--- config.mk ---
export PLATFORM = ihp-sg13g2
export DESIGN_NAME = pe_cfg_loader
export DESIGN_NICKNAME = d
export VERILOG_FILES = /design/src/rtl/pe_cfg_loader.sv
export SDC_FILE = /design/constraint.sdc
export NUM_CORES = 2
export LEC_CHECK = 0
export ABC_AREA = 1
export BUFFER_PORTS_ARGS = -buffer_cell sg13g2_buf_2
export CAP_MARGIN = 10
export CORE_AREA = 20 20 406 409
export DETAILED_ROUTE_END_ITERATION = 16
export DIE_AREA = 0 0 426 429
export GPL_TIMING_DRIVEN = 0
export PLACE_DENSITY = 0.75
export SYNTH_ARGS = -nofsm -noshare
export SYNTH_HDL_FRONTEND = slang
export SYNTH_SLANG_ARGS = --single-unit
export TNS_END_PERCENT = 20
--- constraint.sdc ---
create_clock -name clk_i -period 47.7 [get_ports clk_i]
set_input_delay 2.385 -clock clk_i [delete_from_list [all_inputs] [get_ports clk_i]]
set_output_delay 2.385 -clock clk_i [all_outputs]
set_load 0.05 [all_outputs]
--- src/rtl/pe_cfg_loader.sv ---
// PE array configuration loader: decodes a frame of config words
// into a shadow bank and commits it atomically to the active bank.
module pe_cfg_loader #(
  parameter int M             = 4,
  parameter int N             = 4,
  parameter int N_CFG_BITS_PE = 32,
  parameter int N_PE          = M * N
) (
  input  logic                         clk_i,
  input  logic                         rst_i,
  input  logic                         start_i,
  input  logic                         abort_i,
  input  logic                         cfg_valid_i,
  output logic                         cfg_ready_o,
  input  logic [N_CFG_BITS_PE-1:0]     cfg_data_i,
  output logic                         busy_o,
  output logic                         done_o,
  output logic                         err_o,
  output logic [$clog2(N_PE)-1:0]      err_pe_idx_o,
  output logic [N_PE*4-1:0]            pe_instr_o,
  output logic [N_PE*4-1:0]            pe_sel_a_o,
  output logic [N_PE*4-1:0]            pe_sel_b_o,
  output logic [N_PE*3-1:0]            pe_dsel_o,
  output logic [N_PE*32-1:0]           pe_const_o
);

  localparam int IW = $clog2(N_PE);

  localparam logic [3:0] SEL_MAX  = 4'd8;
  localparam logic [2:0] DSEL_BAD = 3'd7;
  localparam logic [IW-1:0] LAST_IDX = IW'(N_PE - 1);

  typedef logic [3:0] fu_instr_t;
  typedef logic [3:0] pe_mux_sel_t;
  typedef logic [2:0] delay_pe_mux_sel_t;

  typedef struct packed {
    logic [15:0]       cst;
    delay_pe_mux_sel_t dsel;
    pe_mux_sel_t       sel_b;
    pe_mux_sel_t       sel_a;
    fu_instr_t         instr;
  } pe_cfg_t;

  typedef enum logic [1:0] {
    IDLE,
    LOAD,
    COMMIT,
    ERROR
  } state_t;

  state_t        state;
  logic [IW-1:0] cnt;

  pe_cfg_t shadow [N_PE];
  pe_cfg_t active [N_PE];

  pe_cfg_t dec;
  logic    illegal;
  logic    accept;
  logic    last;

  // Split the incoming word into its fields and flag illegal encodings
  always_comb begin
    dec       = '0;
    dec.instr = cfg_data_i[3:0];
    dec.sel_a = cfg_data_i[7:4];
    dec.sel_b = cfg_data_i[11:8];
    dec.dsel  = cfg_data_i[14:12];
    dec.cst   = cfg_data_i[31:16];
    illegal   = (dec.sel_a > SEL_MAX)
              | (dec.sel_b > SEL_MAX)
              | (dec.dsel == DSEL_BAD)
              | cfg_data_i[15];
  end

  // Abort in the same cycle as a handshake drops the word
  assign accept = (state == LOAD) & cfg_valid_i
                & cfg_ready_o & ~abort_i;
  assign last   = (cnt == LAST_IDX);

  // Frame sequencing, word counter, error capture, status outputs
  always_ff @(posedge clk_i or posedge rst_i) begin
    if (rst_i) begin
      state        <= IDLE;
      cnt          <= '0;
      cfg_ready_o  <= 1'b0;
      busy_o       <= 1'b0;
      done_o       <= 1'b0;
      err_o        <= 1'b0;
      err_pe_idx_o <= '0;
    end else begin
      done_o <= 1'b0;
      unique case (state)
        IDLE: begin
          if (start_i) begin
            state        <= LOAD;
            cnt          <= '0;
            err_o        <= 1'b0;
            err_pe_idx_o <= '0;
            cfg_ready_o  <= 1'b1;
            busy_o       <= 1'b1;
          end
        end
        LOAD: begin
          if (abort_i) begin
            state       <= IDLE;
            cfg_ready_o <= 1'b0;
            busy_o      <= 1'b0;
          end else if (accept) begin
            if (illegal && !err_o) begin
              err_o        <= 1'b1;
              err_pe_idx_o <= cnt;
            end
            if (last) begin
              cfg_ready_o <= 1'b0;
              busy_o      <= 1'b0;
              if (err_o || illegal) begin
                state <= ERROR;
              end else begin
                state  <= COMMIT;
                done_o <= 1'b1;
              end
            end else begin
              cnt <= cnt + 1'b1;
            end
          end
        end
        COMMIT: begin
          state <= IDLE;
        end
        ERROR: begin
          state <= IDLE;
        end
        default: begin
          state <= IDLE;
        end
      endcase
    end
  end

  // Shadow bank captures each accepted decoded word at its PE slot
  always_ff @(posedge clk_i or posedge rst_i) begin
    if (rst_i) begin
      for (int k = 0; k < N_PE; k++) begin
        shadow[k] <= '0;
      end
    end else if (accept) begin
      shadow[cnt] <= dec;
    end
  end

  // Active bank takes the whole shadow bank in the commit cycle only
  always_ff @(posedge clk_i or posedge rst_i) begin
    if (rst_i) begin
      for (int k = 0; k < N_PE; k++) begin
        active[k] <= '0;
      end
    end else if (state == COMMIT) begin
      for (int k = 0; k < N_PE; k++) begin
        active[k] <= shadow[k];
      end
    end
  end

  for (genvar k = 0; k < N_PE; k++) begin : g_out
    assign pe_instr_o[4*k +: 4]  = active[k].instr;
    assign pe_sel_a_o[4*k +: 4]  = active[k].sel_a;
    assign pe_sel_b_o[4*k +: 4]  = active[k].sel_b;
    assign pe_dsel_o[3*k +: 3]   = active[k].dsel;
    assign pe_const_o[32*k +: 32] =
      {{16{active[k].cst[15]}}, active[k].cst};
  end

endmodule

==> run metrics <==
Post-Syn Instances=a little over 3000; n_taps=0; Seq/Total Area, Yosys=about two thirds; Tightest Pin Transition=0.4511 ns; cts hold-fix bufs=0; hold path depth=2; Final Instance Count excl. Fillers=about 4500; count leader, synth=dfrbpq_1; Critical Path End Type=asynchronous set/reset pin; wirelength, routed=approximately 190000 um; All-Layer GR Usage=roughly an eighth; total gr overflow=0; R2R setup slack=between 40 and 50 ns; vias in the first global route=29190; number of port buffers=796; Resized Gates After CTS=0; Final Skew=around 0.026 ns; Slew Viols, Final=0; crit path time final=3.810 ns; crit path kind=in -> async; Critical Path Start=rst_i; P per Cell Area=roughly 30 nW/um^2; Clock Sinks=between 1000 and 1500; hold crit path type=reg -> reg; Top FF cell, synth=dfrbpq_1; Longest Clk Path Bufs=4; I/O pin count=797; htree depth=5; max-fanout violation count=1; crit path launch type=input port; synthesis warning total=1; reg2reg end=pe_const_o[169]$_DFFE_PP0P_; fraction of layout cells with a size suffix above 1=between 20 and 25%; crit path DAT=4.04 ns; Setup Fix Bufs, Post-CTS=0; fin nets=around 4500; initial antenna violation count=2; RSZ-0062 raised after global routing=no; DIE AREA=182800 sq um; Required @ worst endpoint=between 40 and 50 ns; Worst slew margin=~82%; multi-input logic area=around 18000 sq um; Rows=~100; total CTS buffers=roughly 180; post-synth top area cell=dfrbpq_1; dominant cells by area after synthesis=dfrbpq_1 67%, mux2_1 12%, o21ai_1 6.1%; largest net degree at the start of global routing=17; Final setup viols=0; failing checks=max-fanout violations; CP Max Fanout=8; clock latency at the later pin of the worst-skew pair=around 0.42 ns; share of the synthesized area in the top cell type=around two thirds; n_diodes=0; Setup TNS=0 ns; Mapped Area=~74000 sq um; drc violations=0; Area growth, synth to finish=24.64%; fill count=6767; post-layout util=62.07%; syn nets=around 3100; fmax=between 200 and 300 MHz; initial DRC count=1503; post-DR wirelength/cell=42.34 um; Hold Violations, Final=0; Worst-path clk slew=roughly 0.020 ns; first-pass GRT wire length=approximately 260000 um; placed cells=approximately 4300; worst vdd ir=approximately 0.7 mV; root buf cell=buf_16; period utilisation layout=about 8%; hold-critical path endpoint=shadow[224]$_DFFE_PP0P_; global placer's final weighted congestion=0.6330; routed vias/inst=~6.3; post-DP HPWL=around 150000 um; Avg Cell Area, Syn=around 24 sq um; status=finished with violations; register bit total from synthesis=around 1000; top cells by count, synth=1005 x dfrbpq_1, 527 x nand2_1, 501 x o21ai_1, 496 x mux2_1, 348 x buf_1; via count=28180; Storage cell area=between 40000 and 50000 sq um; HP Start=shadow[224]$_DFFE_PP0P_; Core Area=between 100000 and 150000 sq um; TritonCTS clock tree=done; worst flop-to-flop path startpoint=state[1]$_DFFE_PP0P_; Worst Reg2Reg Path Length in Cells=9; DR pass1 iterations=5; antenna-violating nets left=0; Max-Cap Viols=0; Die X=roughly 430 um; Die H=429 um; static leakage=about 4.4 uW; post-synth cell types=21; Initial Utilization=between 40% and 50%
==> final cells by class <==
class	instances	share of cell area, %
sequential	1005	53.38
clock buffer	178	8.730
inverter	44	0.2754
multi-input combinational	1578	19.38
buffer	462	7.198
timing repair buffer	1204	11.04
==> registers in the layout, summed over array words and instances (netlist names) <==
register / count
cnt: 4
state: 2
pe_sel_a_o: 64
pe_sel_b_o: 64
err_pe_idx_o: 4
done_o: 1
err_o: 1
busy_o: 1
pe_dsel_o: 48
pe_instr_o: 64
shadow: 496
pe_const_o: 256
==> worst max path at each step <==
stage | endpoint | cells after the start
floorplan | busy_o$_DFFE_PP0P_ | 1
global placement | pe_sel_a_o[11]$_DFFE_PP0P_ | 2
detailed placement | pe_const_o[193]$_DFFE_PP0P_ | 8
CTS | pe_sel_a_o[1]$_DFFE_PP0P_ | 8
global route | pe_const_o[210] | 5
finish | pe_const_o[192]$_DFFE_PP0P_ | 8
==> cell families (layout without fill, tap and decap cells) <==
group	Yosys count	after routing	synth area share, %
AND/OR/NAND/NOR	578	578	5.811
buffers and inverters	506	1888	9.315
multiplexers	496	496	12.16
AO/OA/AOI/OAI	504	504	6.181
flip-flops	1005	1005	66.53
==> cell usage in the layout, fill, tap and decap left out <==
master and instances:
a21oi_1 2, a22oi_1 1, buf_1 756, buf_16 249
buf_2 804, buf_4 3, buf_8 32, dfrbpq_1 1005
inv_1 40, inv_2 2, inv_4 2, mux2_1 496
nand2_1 527, nand2_2 14, nand2b_1 2, nand3_1 9
nor2_1 15, nor2_2 8, nor2b_1 1, nor3_1 2
o21ai_1 501
==> power by group <==
| part | switching (uW) | internal, uW |
|---|---|---|
| Combinational | 359 | 180 |
| Clock | 262 | 541 |
| Sequential | 61.4 | 1360 |
==> worst max-delay path, stage by stage <==
cell	delay (ns)
buf_2	0.06
inv_1	0.03
buf_1	0.35
buf_1	0.30
buf_1	0.22
buf_1	0.18
buf_1	0.25
buf_1	0.27
==> through the flow <==
stage,hold WS (ns),power [uW],setup slack (ns),cell area (sq um)
6_report,0.2828,2771,43.89,92240
5_1_grt,0.2291,2835,43.75,92240
4_1_cts,0.2460,2769,43.88,92240
3_5_place_dp,0.2780,1971,43.40,84180
3_3_place_gp,0.2750,2037,21.43,81220
2_1_floorplan,0.2659,1845,28.28,74000
==> per-layer routing <==
layer	GRT usage, %	routed length [um]	vias up
Metal1	-	-	13760
Metal2	29.90	93410	13820
Metal3	22.21	90120	600
Metal4	0.3250	5721	5
Metal5	0	48	-
No activity file was read; power rests on OpenSTA's default activity.
